File: src/rtl/hazard_pkg.sv
// Shared types and default widths for the pipeline hazard controller.
package hazard_pkg;

    localparam int unsigned REG_ADDR_WIDTH = 5;
    localparam int unsigned COUNT_WIDTH    = 32;
    localparam int unsigned MEM_TIMEOUT    = 64;

    typedef enum logic {
        MD_IDLE = 1'b0,
        MD_BUSY = 1'b1
    } md_state_t;

    typedef struct packed {
        logic pc;
        logic if_id;
        logic id_ex;
        logic ex_mem;
    } stall_t;

    typedef struct packed {
        logic if_id;
        logic id_ex;
        logic ex_mem;
        logic mem_wb;
    } flush_t;

endpackage

File: src/rtl/hazard_control_unit_sat_counter.sv
// Saturating up-counter with synchronous clear; clear has priority over increment.
module sat_counter #(
    parameter int unsigned Width = 8
) (
    input  logic             clk,
    input  logic             rst,
    input  logic             clr_i,
    input  logic             inc_i,
    output logic [Width-1:0] count_o
);

    logic [Width-1:0] count_q;
    logic [Width-1:0] count_d;

    always_comb begin
        count_d = count_q;
        if (clr_i) begin
            count_d = '0;
        end else if (inc_i && (count_q != '1)) begin
            count_d = count_q + Width'(1);
        end
    end

    always_ff @(posedge clk or posedge rst) begin
        if (rst) begin
            count_q <= '0;
        end else begin
            count_q <= count_d;
        end
    end

    assign count_o = count_q;

endmodule

File: src/rtl/hazard_control_unit.sv
// Stall/flush controller for the 5-stage pipeline: load-use, mul/div occupancy,
// data-memory wait and taken-branch flush, plus stall statistics and memory timeout.
module hazard_control_unit
    import hazard_pkg::*;
#(
    parameter int unsigned RegAddrWidth = REG_ADDR_WIDTH,
    parameter int unsigned CountWidth   = COUNT_WIDTH,
    parameter int unsigned MemTimeout   = MEM_TIMEOUT
) (
    input  logic                    clk,
    input  logic                    reset,
    input  logic [RegAddrWidth-1:0] ID_RS1,
    input  logic [RegAddrWidth-1:0] ID_RS2,
    input  logic                    ID_RS1_used,
    input  logic                    ID_RS2_used,
    input  logic [RegAddrWidth-1:0] EX_RD,
    input  logic                    EX_Reg_File_EN,
    input  logic                    EX_Mem_Read_EN,
    input  logic                    EX_Is_MulDiv,
    input  logic                    EX_Branch_Taken,
    input  logic                    MulDiv_done,
    input  logic                    MEM_Access_EN,
    input  logic                    DMem_ack,
    output logic                    MulDiv_start,
    output logic                    PC_stall,
    output logic                    IF_ID_stall,
    output logic                    ID_EX_stall,
    output logic                    EX_MEM_stall,
    output logic                    IF_ID_flush,
    output logic                    ID_EX_flush,
    output logic                    EX_MEM_flush,
    output logic                    MEM_WB_flush,
    output logic [CountWidth-1:0]   Stall_count,
    output logic                    Mem_Timeout_err
);

    localparam int unsigned WaitWidth = $clog2(MemTimeout + 1);

    md_state_t md_state_q;
    logic      md_done_held_q;
    logic      mem_timeout_err_q;

    logic [WaitWidth-1:0] mem_wait_cnt;

    logic   mem_stall;
    logic   load_use;
    logic   md_wait;
    logic   md_done_any;
    stall_t stall;
    flush_t flush;

    assign mem_stall   = MEM_Access_EN & ~DMem_ack;
    assign md_done_any = MulDiv_done | md_done_held_q;

    assign load_use = EX_Mem_Read_EN & EX_Reg_File_EN & (EX_RD != '0) &
                      ((ID_RS1_used & (ID_RS1 == EX_RD)) |
                       (ID_RS2_used & (ID_RS2 == EX_RD)));

    assign md_wait = ((md_state_q == MD_IDLE) & EX_Is_MulDiv) |
                     ((md_state_q == MD_BUSY) & ~md_done_any);

    // Start is suppressed during reset so an abandoned op is never relaunched early.
    assign MulDiv_start = (md_state_q == MD_IDLE) & EX_Is_MulDiv & ~mem_stall & ~reset;

    always_comb begin
        stall = '0;
        flush = '0;
        if (mem_stall) begin
            stall        = '1;
            flush.mem_wb = 1'b1;
        end else if (md_wait) begin
            stall.pc     = 1'b1;
            stall.if_id  = 1'b1;
            stall.id_ex  = 1'b1;
            flush.ex_mem = 1'b1;
        end else if (EX_Branch_Taken) begin
            flush.if_id  = 1'b1;
            flush.id_ex  = 1'b1;
        end else if (load_use) begin
            stall.pc     = 1'b1;
            stall.if_id  = 1'b1;
            flush.id_ex  = 1'b1;
        end
    end

    assign PC_stall     = stall.pc;
    assign IF_ID_stall  = stall.if_id;
    assign ID_EX_stall  = stall.id_ex;
    assign EX_MEM_stall = stall.ex_mem;
    assign IF_ID_flush  = flush.if_id;
    assign ID_EX_flush  = flush.id_ex;
    assign EX_MEM_flush = flush.ex_mem;
    assign MEM_WB_flush = flush.mem_wb;

    // A done pulse landing under a memory stall is held until EX_MEM can capture it.
    always_ff @(posedge clk or posedge reset) begin
        if (reset) begin
            md_state_q     <= MD_IDLE;
            md_done_held_q <= 1'b0;
        end else begin
            case (md_state_q)
                MD_IDLE: begin
                    md_done_held_q <= 1'b0;
                    if (EX_Is_MulDiv && !mem_stall) begin
                        md_state_q <= MD_BUSY;
                    end
                end
                MD_BUSY: begin
                    if (md_done_any && !mem_stall) begin
                        md_state_q     <= MD_IDLE;
                        md_done_held_q <= 1'b0;
                    end else if (MulDiv_done && mem_stall) begin
                        md_done_held_q <= 1'b1;
                    end
                end
                default: begin
                    md_state_q     <= MD_IDLE;
                    md_done_held_q <= 1'b0;
                end
            endcase
        end
    end

    always_ff @(posedge clk or posedge reset) begin
        if (reset) begin
            mem_timeout_err_q <= 1'b0;
        end else if (mem_stall && (mem_wait_cnt >= WaitWidth'(MemTimeout - 1))) begin
            mem_timeout_err_q <= 1'b1;
        end
    end

    assign Mem_Timeout_err = mem_timeout_err_q;

    sat_counter #(
        .Width(WaitWidth)
    ) u_mem_wait_cnt (
        .clk    (clk),
        .rst    (reset),
        .clr_i  (~mem_stall),
        .inc_i  (mem_stall),
        .count_o(mem_wait_cnt)
    );

    sat_counter #(
        .Width(CountWidth)
    ) u_stall_cnt (
        .clk    (clk),
        .rst    (reset),
        .clr_i  (1'b0),
        .inc_i  (stall.pc),
        .count_o(Stall_count)
    );

endmodule

File: config.mk
export PLATFORM = asap7
export DESIGN_NAME = hazard_control_unit
export DESIGN_NICKNAME = d
export VERILOG_FILES = /design/src/rtl/hazard_pkg.sv /design/src/rtl/hazard_control_unit_sat_counter.sv /design/src/rtl/hazard_control_unit.sv
export SDC_FILE = /design/constraint.sdc
export NUM_CORES = 1
export LEC_CHECK = 0
export BUFFER_PORTS_ARGS = -buffer_cell BUFx2_ASAP7_75t_R
export CORE_AREA = 1.5 1.5 9.7 9.9
export CORNER = BC
export DETAILED_ROUTE_END_ITERATION = 16
export DIE_AREA = 0 0 11.2 11.4
export PLACE_DENSITY_LB_ADDON = 0.1
export SYNTH_ARGS = -nofsm -noshare
export SYNTH_HDL_FRONTEND = slang
export SYNTH_SLANG_ARGS = --single-unit
File: constraint.sdc
# times in ps, capacitances in fF
create_clock -name clk -period 410 [get_ports clk]
set_input_delay 41 -clock clk [delete_from_list [all_inputs] [get_ports clk]]
set_output_delay 41 -clock clk [all_outputs]
set_load 2 [all_outputs]
==> impl_metrics.json, run 1 <==
{
  "dr_total_vias": 2859,
  "rsz_0062_raised_after_global_routing": "no",
  "r2r_cells": 6,
  "cts.path.max_buffers": 2,
  "post_synth_most_frequent_cells": "50 x INVx1, 42 x DFFASRHQNx1, 23 x XNOR2x2, 22 x OA211x2, 16 x NOR2x1",
  "grt_pass1_wl_mm": 1.26,
  "mapped_area_um2": 39.2,
  "synth.yosys.seq_area_share_pct": 40.7,
  "worstHoldPathCells": 3,
  "dr.first_iter.drc_count": 78,
  "post-synth-top-area-cell": "DFFASRHQNx1",
  "detail_route.first_pass.iterations": 4,
  "insertion_delay_ps": 40,
  "final.setup_skew_ps": 4.12,
  "ant_nets": 0,
  "ctsRootBufferMaster": "BUFx2",
  "grt_pass1_vias": 2676,
  "setup_total_negative_slack_ps": 0,
  "gp_congestion": 0.529,
  "detailroute.wirelength.m3_um": 370,
  "final_net_count": 410,
  "cts_post_setup_buffers_inserted": 0,
  "placement.io_buffers": 67,
  "final_max_slew_violation_count": 0,
  "avgRoutedWirePerCell_um": 1.74,
  "pin_count": 68,
  "postPlaceCellArea_um2": 46.7,
  "post_synth_top_area_share_pct": 40.7,
  "antenna_cells": 0,
  "postSynth.asyncResetShare_pct": 100,
  "cp_max_fo": 25,
  "fill_cells": 359,
  "hpwlAfterDp_um": 609,
  "final_design_area_no_fill_um2": 47.6,
  "worst_pin_slew_ps": 124,
  "place_inst": 437,
  "placement_rows": 30,
  "period_share_pct": 77.0,
  "power.density_nw_per_um2": 9570,
  "worst-setup-path-type": "reg -> out",
  "status": "complete, no violations",
  "number_of_resized_instances_in_the_post_cts_repair_step": 0,
  "ys_warn_count": 1,
  "cts-buffers-inserted": 5,
  "chipHeight_um": 11.4,
  "core_region_area_um2": 66.0,
  "layout.area.seq_um2": 15.9,
  "grt_overflow": 0,
  "post_synth.cell_area_avg_um2": 0.140,
  "fp.dieArea_um2": 128,
  "hold_class": "in -> reg",
  "yosys_most_used_dff": "DFFASRHQNx1",
  "timing.final.crit_period_ps": 316,
  "cp-start-kind": "register",
  "grt_start_max_net_pins": 44,
  "p_leak_nw": 27.4,
  "setup_violations": 0,
  "holdWs_ps": 26.9,
  "drive_gt1_share_pct": 39.6,
  "cts.hold.buffers_added": 0,
  "max_slew_headroom_pct": 61.2,
  "maxCapViolCount": 0,
  "grt_util_all_layers_pct": 7.42,
  "syn2layout_area_growth_pct": 21.4,
  "clock-sinks": 42,
  "initial_util_pct": 59.3,
  "die_width_um": 11.2,
  "fmaxAchievable_ghz": 3.17,
  "timing.final.hold_violations": 0,
  "post-synth-top-count-cell": "INVx1",
  "cp.required_ps": 369,
  "routed_m2_length_um": 282,
  "totalWireLength_um": 773,
  "cp-end-kind": "output port",
  "yosys_register_bits": 42,
  "multi_input_area_um2": 20.1,
  "postSynthCellCount": 279,
  "synth.lib_cells_used.distinct": 28,
  "vdd.ir_drop.worst_mv": 3.29,
  "drc": 0,
  "clock_tree.htree_level_count": 2,
  "final_cells": 444,
  "dr_wl_m4_um": 90,
  "vias_per_cell": 6.44,
  "worstPathArrival_ps": 275,
  "cts_tree": "done",
  "post_synth_main_area_contributors": "DFFASRHQNx1 41%, XNOR2x2 9.4%, OA211x2 6.6%",
  "cts.clk_slew.worst_paths_ps": 28
}
## power by group
| part | total (mW) | switching (mW) | leakage (nW) | internal (mW) |
|---|---|---|---|---|
| logic | 0.163 | 0.0771 | 21.9 | 0.0857 |
| clock network | 0.0987 | 0.0491 | 0.674 | 0.0495 |
| registers | 0.194 | 0.0351 | 4.90 | 0.158 |
## critical path, cell delays in order, from the launching register on
cell and delay (ps):
DFFASRHQNx1 56, AND2x2 23, AO31x2 16, NOR2x1 35
INVx1 65, BUFx2 34
## worst paths after layout
kind,from,to,slack (ps)
setup reg to reg,u_stall_cnt.count_o[1],u_stall_cnt.count_o[27],96
max in group asynchronous,reset,u_stall_cnt.count_o[28],359
hold reg to reg,u_stall_cnt.count_o[31],u_stall_cnt.count_o[31],42
min in group asynchronous,reset,u_stall_cnt.count_o[20],28
setup / recovery,md_state_q,ID_EX_stall,94
hold / removal,MEM_Access_EN,u_mem_wait_cnt.count_o[6],27
## final cells by class
cell class,count,share of cell area [%]
clock buffers,7,1.75
inverters,50,4.60
multi-input cells,175,42.2
flip-flops and latches,42,33.5
well taps,60,3.68
tie cells,42,3.86
repair buffers,68,10.5
## stage by stage
stage          worst slack (ps)  utilization (%)  power [mW]
2_1_floorplan               160                -       0.314
3_3_place_gp                111             70.8       0.359
3_5_place_dp                104             70.8       0.361
4_1_cts                    96.6             72.0       0.457
5_1_grt                    81.0             72.0       0.471
6_report                   94.4             72.0       0.455
## per-layer routing
metal | up-vias | part of all wire (%) | global-route usage, %
M1 | 1089 | - | -
M2 | 1532 | 36 | 16.8
M3 | 199 | 48 | 14.3
M4 | 39 | 12 | 3.16
M5 | 0 | 3.8 | 2.08
M6 | 0 | 0 | 0
M7 | - | 0 | 0
## kinds of logic after synthesis
logic type | Yosys count | share of synthesized area [%]
other cells | 1 | 0.112
simple gates | 85 | 20.4
buf+inv | 61 | 8.00
compound gates | 59 | 17.8
xor+xnor | 31 | 13.0
flops | 42 | 40.7
## state kept, by name, summed over array words and instances, names as in the netlist
name                    flops
u_stall_cnt.count_o        32
u_mem_wait_cnt.count_o      7
Mem_Timeout_err             1
md_done_held_q              1
md_state_q                  1
## layout by cell type, fill, tap and decap left out, types with 8 or more instances in the layout
cell type	instances
NAND2x1	8
BUFx2	72
AND2x2	12
XNOR2x2	23
AO21x1	8
OR3x1	13
INVx1	50
XNOR2x1	8
OR4x1	11
DFFASRHQNx1	42
OA21x2	11
OA211x2	22
NOR2x1	16
TIEHIx1	42
Note: power is estimated with default switching activity, not from simulation.
==> run 2, diff against run 1 <==
--- a/config.mk
+++ b/config.mk
@@ -6,10 +6,10 @@
 export NUM_CORES = 1
 export LEC_CHECK = 0
 export BUFFER_PORTS_ARGS = -buffer_cell BUFx2_ASAP7_75t_R
-export CORE_AREA = 1.5 1.5 9.7 9.9
+export CORE_AREA = 1.5 1.5 10.5 10.7
 export CORNER = BC
 export DETAILED_ROUTE_END_ITERATION = 16
-export DIE_AREA = 0 0 11.2 11.4
+export DIE_AREA = 0 0 12 12.2
 export PLACE_DENSITY_LB_ADDON = 0.1
 export SYNTH_ARGS = -nofsm -noshare
 export SYNTH_HDL_FRONTEND = slang
==> constraint.sdc (replaced) <==
# times in ps, capacitances in fF
create_clock -name clk -period 285 [get_ports clk]
set_input_delay 28.5 -clock clk [delete_from_list [all_inputs] [get_ports clk]]
set_output_delay 28.5 -clock clk [all_outputs]
set_load 2 [all_outputs]
==> impl_metrics.json, run 2 (same netlist as run 1, synthesis figures left out) <==
{
  "period_share_pct": 94.9,
  "clock_tree.htree_level_count": 2,
  "grt_pass1_vias": 2786,
  "final_max_slew_violation_count": 0,
  "drive_gt1_share_pct": 41.4,
  "syn2layout_area_growth_pct": 24.0,
  "grt_util_all_layers_pct": 6.79,
  "ant_nets": 0,
  "avgRoutedWirePerCell_um": 1.76,
  "cts.hold.buffers_added": 0,
  "die_width_um": 12,
  "p_leak_nw": 28.4,
  "min-delay-start": "MEM_Access_EN",
  "cp-start-kind": "register",
  "mostFrequentLayoutCell": "BUFx2",
  "grt_pass1_wl_mm": 1.33,
  "cp.required_ps": 315,
  "status": "complete, no violations",
  "cp-end-kind": "register",
  "detail_route.first_pass.iterations": 4,
  "number_of_resized_instances_in_the_post_cts_repair_step": 0,
  "grt_start_max_net_pins": 43,
  "placement_rows": 33,
  "drc": 0,
  "ctsRootBufferMaster": "BUFx2",
  "clock-sinks": 42,
  "fmaxAchievable_ghz": 3.70,
  "source_of_the_critical_timing_path": "u_stall_cnt.count_o[16]",
  "final.setup_skew_ps": 4.15,
  "cts.path.max_buffers": 2,
  "power.density_nw_per_um2": 13200,
  "dr_total_vias": 2926,
  "cts-buffers-inserted": 5,
  "fill_cells": 471,
  "gp_congestion": 0.531,
  "timing.reg2reg.setup_slack_ps": 15,
  "dr.first_iter.drc_count": 86,
  "cts_post_setup_buffers_inserted": 0,
  "pin_count": 68,
  "worst_pin_slew_ps": 98.6,
  "rsz_0062_raised_after_global_routing": "no",
  "placement.io_buffers": 67,
  "cts.clk_slew.worst_paths_ps": 28,
  "commonest_cells_after_routing_fill_and_taps_aside": "72 x BUFx2, 50 x INVx1, 42 x DFFASRHQNx1, 42 x TIEHIx1, 23 x XNOR2x2",
  "initial_util_pct": 49.0,
  "hold_class": "in -> reg",
  "r2r_start": "u_stall_cnt.count_o[16]",
  "hpwlAfterDp_um": 636,
  "grt_overflow": 0,
  "final_net_count": 422,
  "flip_flop_count_of_the_largest_register_all_copies_and_words_added": 32,
  "timing.final.crit_period_ps": 270,
  "r2r_cells": 6,
  "vias_per_cell": 6.33,
  "endpoint": "u_stall_cnt.count_o[27]",
  "setup_total_negative_slack_ps": 0,
  "insertion_delay_ps": 40,
  "worst-setup-path-type": "reg -> reg",
  "vdd.ir_drop.worst_mv": 3.98,
  "core_region_area_um2": 79.9,
  "cts_tree": "done",
  "r2r_end": "u_stall_cnt.count_o[27]",
  "totalWireLength_um": 813,
  "worstPathArrival_ps": 301,
  "max_slew_headroom_pct": 69.2,
  "timing.final.hold_violations": 0,
  "antenna_cells": 0,
  "final_util_pct": 60.8,
  "maxCapViolCount": 0,
  "fp.dieArea_um2": 146,
  "cp_max_fo": 15,
  "setup_violations": 0,
  "chipHeight_um": 12.2
}
-- run 2: cell types whose count changed in the layout (fill, tap and decap cells not counted) --
cell,before,now
BUFx3,1,13
BUFx8,0,1
INVx3,0,1
BUFx12,2,0
-- run 2: worst min path at each step --
stage / slack (ps) / cells after the start / to
6_report: 13 / 3 / u_mem_wait_cnt.count_o[6]
3_5_place_dp: 42 / 1 / u_stall_cnt.count_o[4]
4_1_cts: 13 / 3 / u_mem_wait_cnt.count_o[6]
3_3_place_gp: 41 / 1 / u_stall_cnt.count_o[6]
5_1_grt: 13 / 3 / u_mem_wait_cnt.count_o[6]
2_1_floorplan: 39 / 1 / u_stall_cnt.count_o[29]
-- run 2: area by class of cell --
type / count / area [um^2] / share of cell area [%]
Multi-Input combinational cell: 175 / 20.1 / 41.3
Sequential cell: 42 / 15.9 / 32.8
Timing Repair Buffer: 80 / 6.02 / 12.4
Inverter: 50 / 2.19 / 4.50
Tap cell: 66 / 1.92 / 3.96
Tie cell: 42 / 1.84 / 3.78
Clock buffer: 6 / 0.539 / 1.11
Clock inverter: 1 / 0.0729 / 0.150
-- run 2: per-layer routing --
layer	GRT usage, %	routed length, um
M6	0	0
M5	1.95	34
M4	2.50	73
M2	14.8	308
M3	13.8	397
M7	0	0
-- run 2: stage by stage --
stage / hold slack [ps] / cells / total power [mW] / worst slack [ps] / instance area [um^2]
after CTS: 12.9 / 462 / 0.647 / 14.6 / 48.6
after floorplan: 39.4 / 320 / 0.451 / 34.8 / 41.0
after detailed placement: 41.9 / 455 / 0.537 / 17.7 / 48.0
final: 12.9 / 462 / 0.641 / 14.5 / 48.6
after global placement: 41.0 / 455 / 0.533 / 21.5 / 48.0
after global routing: 12.6 / 462 / 0.665 / 7.47 / 48.6
-- run 2: worst max-delay path: stages, from the launching register on --
cell         delay, ps
DFFASRHQNx1         52
OR5x1               44
OR4x1               34
OR3x1               43
OR2x6               31
OA211x2             32
XNOR2x2             22
-- run 2: power by group --
part | total [mW] | internal, mW | switching, mW
sequential | 0.267 | 0.228 | 0.0392
clock | 0.114 | 0.0416 | 0.0721
combinational | 0.261 | 0.137 | 0.124
total | 0.641 | 0.406 | 0.235
==> run 3, diff against run 2 <==
--- a/config.mk
+++ b/config.mk
@@ -11,6 +11,7 @@
 export DETAILED_ROUTE_END_ITERATION = 16
 export DIE_AREA = 0 0 12 12.2
 export PLACE_DENSITY_LB_ADDON = 0.1
+export REMOVE_ABC_BUFFERS = 1
 export SYNTH_ARGS = -nofsm -noshare
 export SYNTH_HDL_FRONTEND = slang
 export SYNTH_SLANG_ARGS = --single-unit
==> impl_metrics.json, run 3 (same netlist as run 1, synthesis figures left out) <==
{
  "timing.final.crit_period_ps": 269,
  "insertion_delay_ps": 40,
  "dr_total_vias": 2845,
  "layout.area.seq_um2": 15.9,
  "max_slew_headroom_pct": 67.1,
  "hold_class": "in -> reg",
  "totalWireLength_um": 791,
  "detail_route.first_pass.iterations": 4,
  "syn2layout_area_growth_pct": 23.8,
  "cts.hold.buffers_added": 0,
  "setup_violations": 0,
  "die_width_um": 12,
  "grt_pass1_wl_mm": 1.32,
  "antenna_cells": 0,
  "grt_start_max_net_pins": 43,
  "number_of_resized_instances_in_the_post_cts_repair_step": 0,
  "worst_pin_slew_ps": 105,
  "detailroute.wirelength.m3_um": 378,
  "source_of_the_critical_timing_path": "u_stall_cnt.count_o[16]",
  "status": "complete, no violations",
  "place_inst": 454,
  "worstPathArrival_ps": 297,
  "final_net_count": 421,
  "fp.dieArea_um2": 146,
  "final_cells": 462,
  "multi_input_area_um2": 20.1,
  "cts-buffers-inserted": 5,
  "cp-start-kind": "register",
  "detailedPlace.worstSlack_ps": 25.7,
  "commonest_cells_after_routing_fill_and_taps_aside": "73 x BUFx2, 50 x INVx1, 42 x DFFASRHQNx1, 42 x TIEHIx1, 23 x XNOR2x2",
  "route.top_layer_used": "M5",
  "r2r_cells": 6,
  "fill_cells": 464,
  "gp_congestion": 0.500,
  "clock-sinks": 42,
  "placement.io_buffers": 67,
  "cts_post_setup_buffers_inserted": 0,
  "vias_per_cell": 6.16,
  "flip_flop_count_of_the_largest_register_all_copies_and_words_added": 32,
  "drc": 0,
  "worstHoldPathCells": 3,
  "design_power_total_uw": 629,
  "timing.critical_path.slowest_cell_delay_ps": 53,
  "dr_wl_m4_um": 62,
  "final.setup_skew_ps": 3.96,
  "power.density_nw_per_um2": 13000,
  "initial_util_pct": 49.0,
  "maxCapViolCount": 0,
  "grt_overflow": 0,
  "chipHeight_um": 12.2,
  "fmaxAchievable_ghz": 3.72,
  "timing.final.hold_violations": 0,
  "p_leak_nw": 28.3,
  "min-delay-start": "MEM_Access_EN",
  "worst-setup-path-type": "reg -> reg",
  "vdd.ir_drop.worst_mv": 4.33,
  "crit_path_top_delay_cell": "DFFASRHQNx1",
  "mostFrequentLayoutCell": "BUFx2",
  "setup_total_negative_slack_ps": 0,
  "cp-end-kind": "register",
  "dr.first_iter.drc_count": 124,
  "core_region_area_um2": 79.9,
  "period_share_pct": 94.4,
  "grt_util_all_layers_pct": 6.68,
  "final.setup.worst_slack_ps": 16.0,
  "r2r_start": "u_stall_cnt.count_o[16]",
  "rsz_0062_raised_after_global_routing": "no",
  "cp_max_fo": 15,
  "cp.required_ps": 313,
  "final_util_pct": 60.7,
  "cts_tree": "done",
  "hpwlAfterDp_um": 619,
  "drive_gt1_share_pct": 41.4,
  "ctsRootBufferMaster": "BUFx2",
  "cts.clk_slew.worst_paths_ps": 29,
  "grt_pass1_vias": 2815,
  "final_max_slew_violation_count": 0,
  "clock_tree.htree_level_count": 2,
  "placement_rows": 33,
  "crit_path_cell_trace": "OR5x1 > OR4x1 > OR3x1 > OR2x6 > OA211x2 > XNOR2x2",
  "avgRoutedWirePerCell_um": 1.71,
  "cts.path.max_buffers": 2,
  "routed_m2_length_um": 311,
  "pin_count": 68,
  "ant_nets": 0
}
[run 3: cell types whose count changed in the layout (fill, tap and decap cells not counted), sizes merged]
cell and delta:
BUF -1, INV +1
[run 3: area by class of cell]
| cell class | instances | area share (%) |
|---|---|---|
| clock buffer | 6 | 0.903 |
| clock inverter | 2 | 0.331 |
| inverter | 50 | 4.51 |
| multi-input combinational | 175 | 41.4 |
| sequential | 42 | 32.9 |
| tap | 66 | 3.97 |
| tie | 42 | 3.79 |
| timing repair buffer | 79 | 12.2 |
[run 3: layer usage]
layer	up-vias	track usage, %
M5	0	2.09
M4	39	2.37
M1	1113	-
M2	1557	15.0
M3	136	13.2
M7	-	0
M6	0	0
[run 3: metrics by stage]
| stage | hold slack, ps | cell area (um^2) |
|---|---|---|
| finish | 12.8 | 48.5 |
| global route | 11.0 | 48.5 |
| CTS | 11.5 | 48.5 |
| detailed placement | 41.2 | 47.9 |
| global placement | 41.1 | 47.9 |
| floorplan | 39.4 | 40.0 |
[run 3: final timing paths]
kind	endpoint	slack, ps
hold / removal	u_mem_wait_cnt.count_o[6]	13
min in group asynchronous	u_mem_wait_cnt.count_o[3]	13
max in group asynchronous	u_stall_cnt.count_o[14]	236
hold reg to reg	u_stall_cnt.count_o[29]	41
setup / recovery	u_stall_cnt.count_o[27]	16
setup reg to reg	u_stall_cnt.count_o[27]	16
[run 3: power breakdown]
part	internal [mW]	leakage, nW	switching [mW]
clock network	0.0326	0.375	0.0745
registers	0.228	4.90	0.0428
logic	0.133	23.1	0.118
total	0.394	28.3	0.235
[run 3: worst max-delay path: cells and delay by family (launching register included)]
family                    cells  cell delay [ps]
xor gates and xnor gates      1               21
DFF                           1               53
AOI/OAI and AO/OA             1               34
and+or+nand+nor               4              144
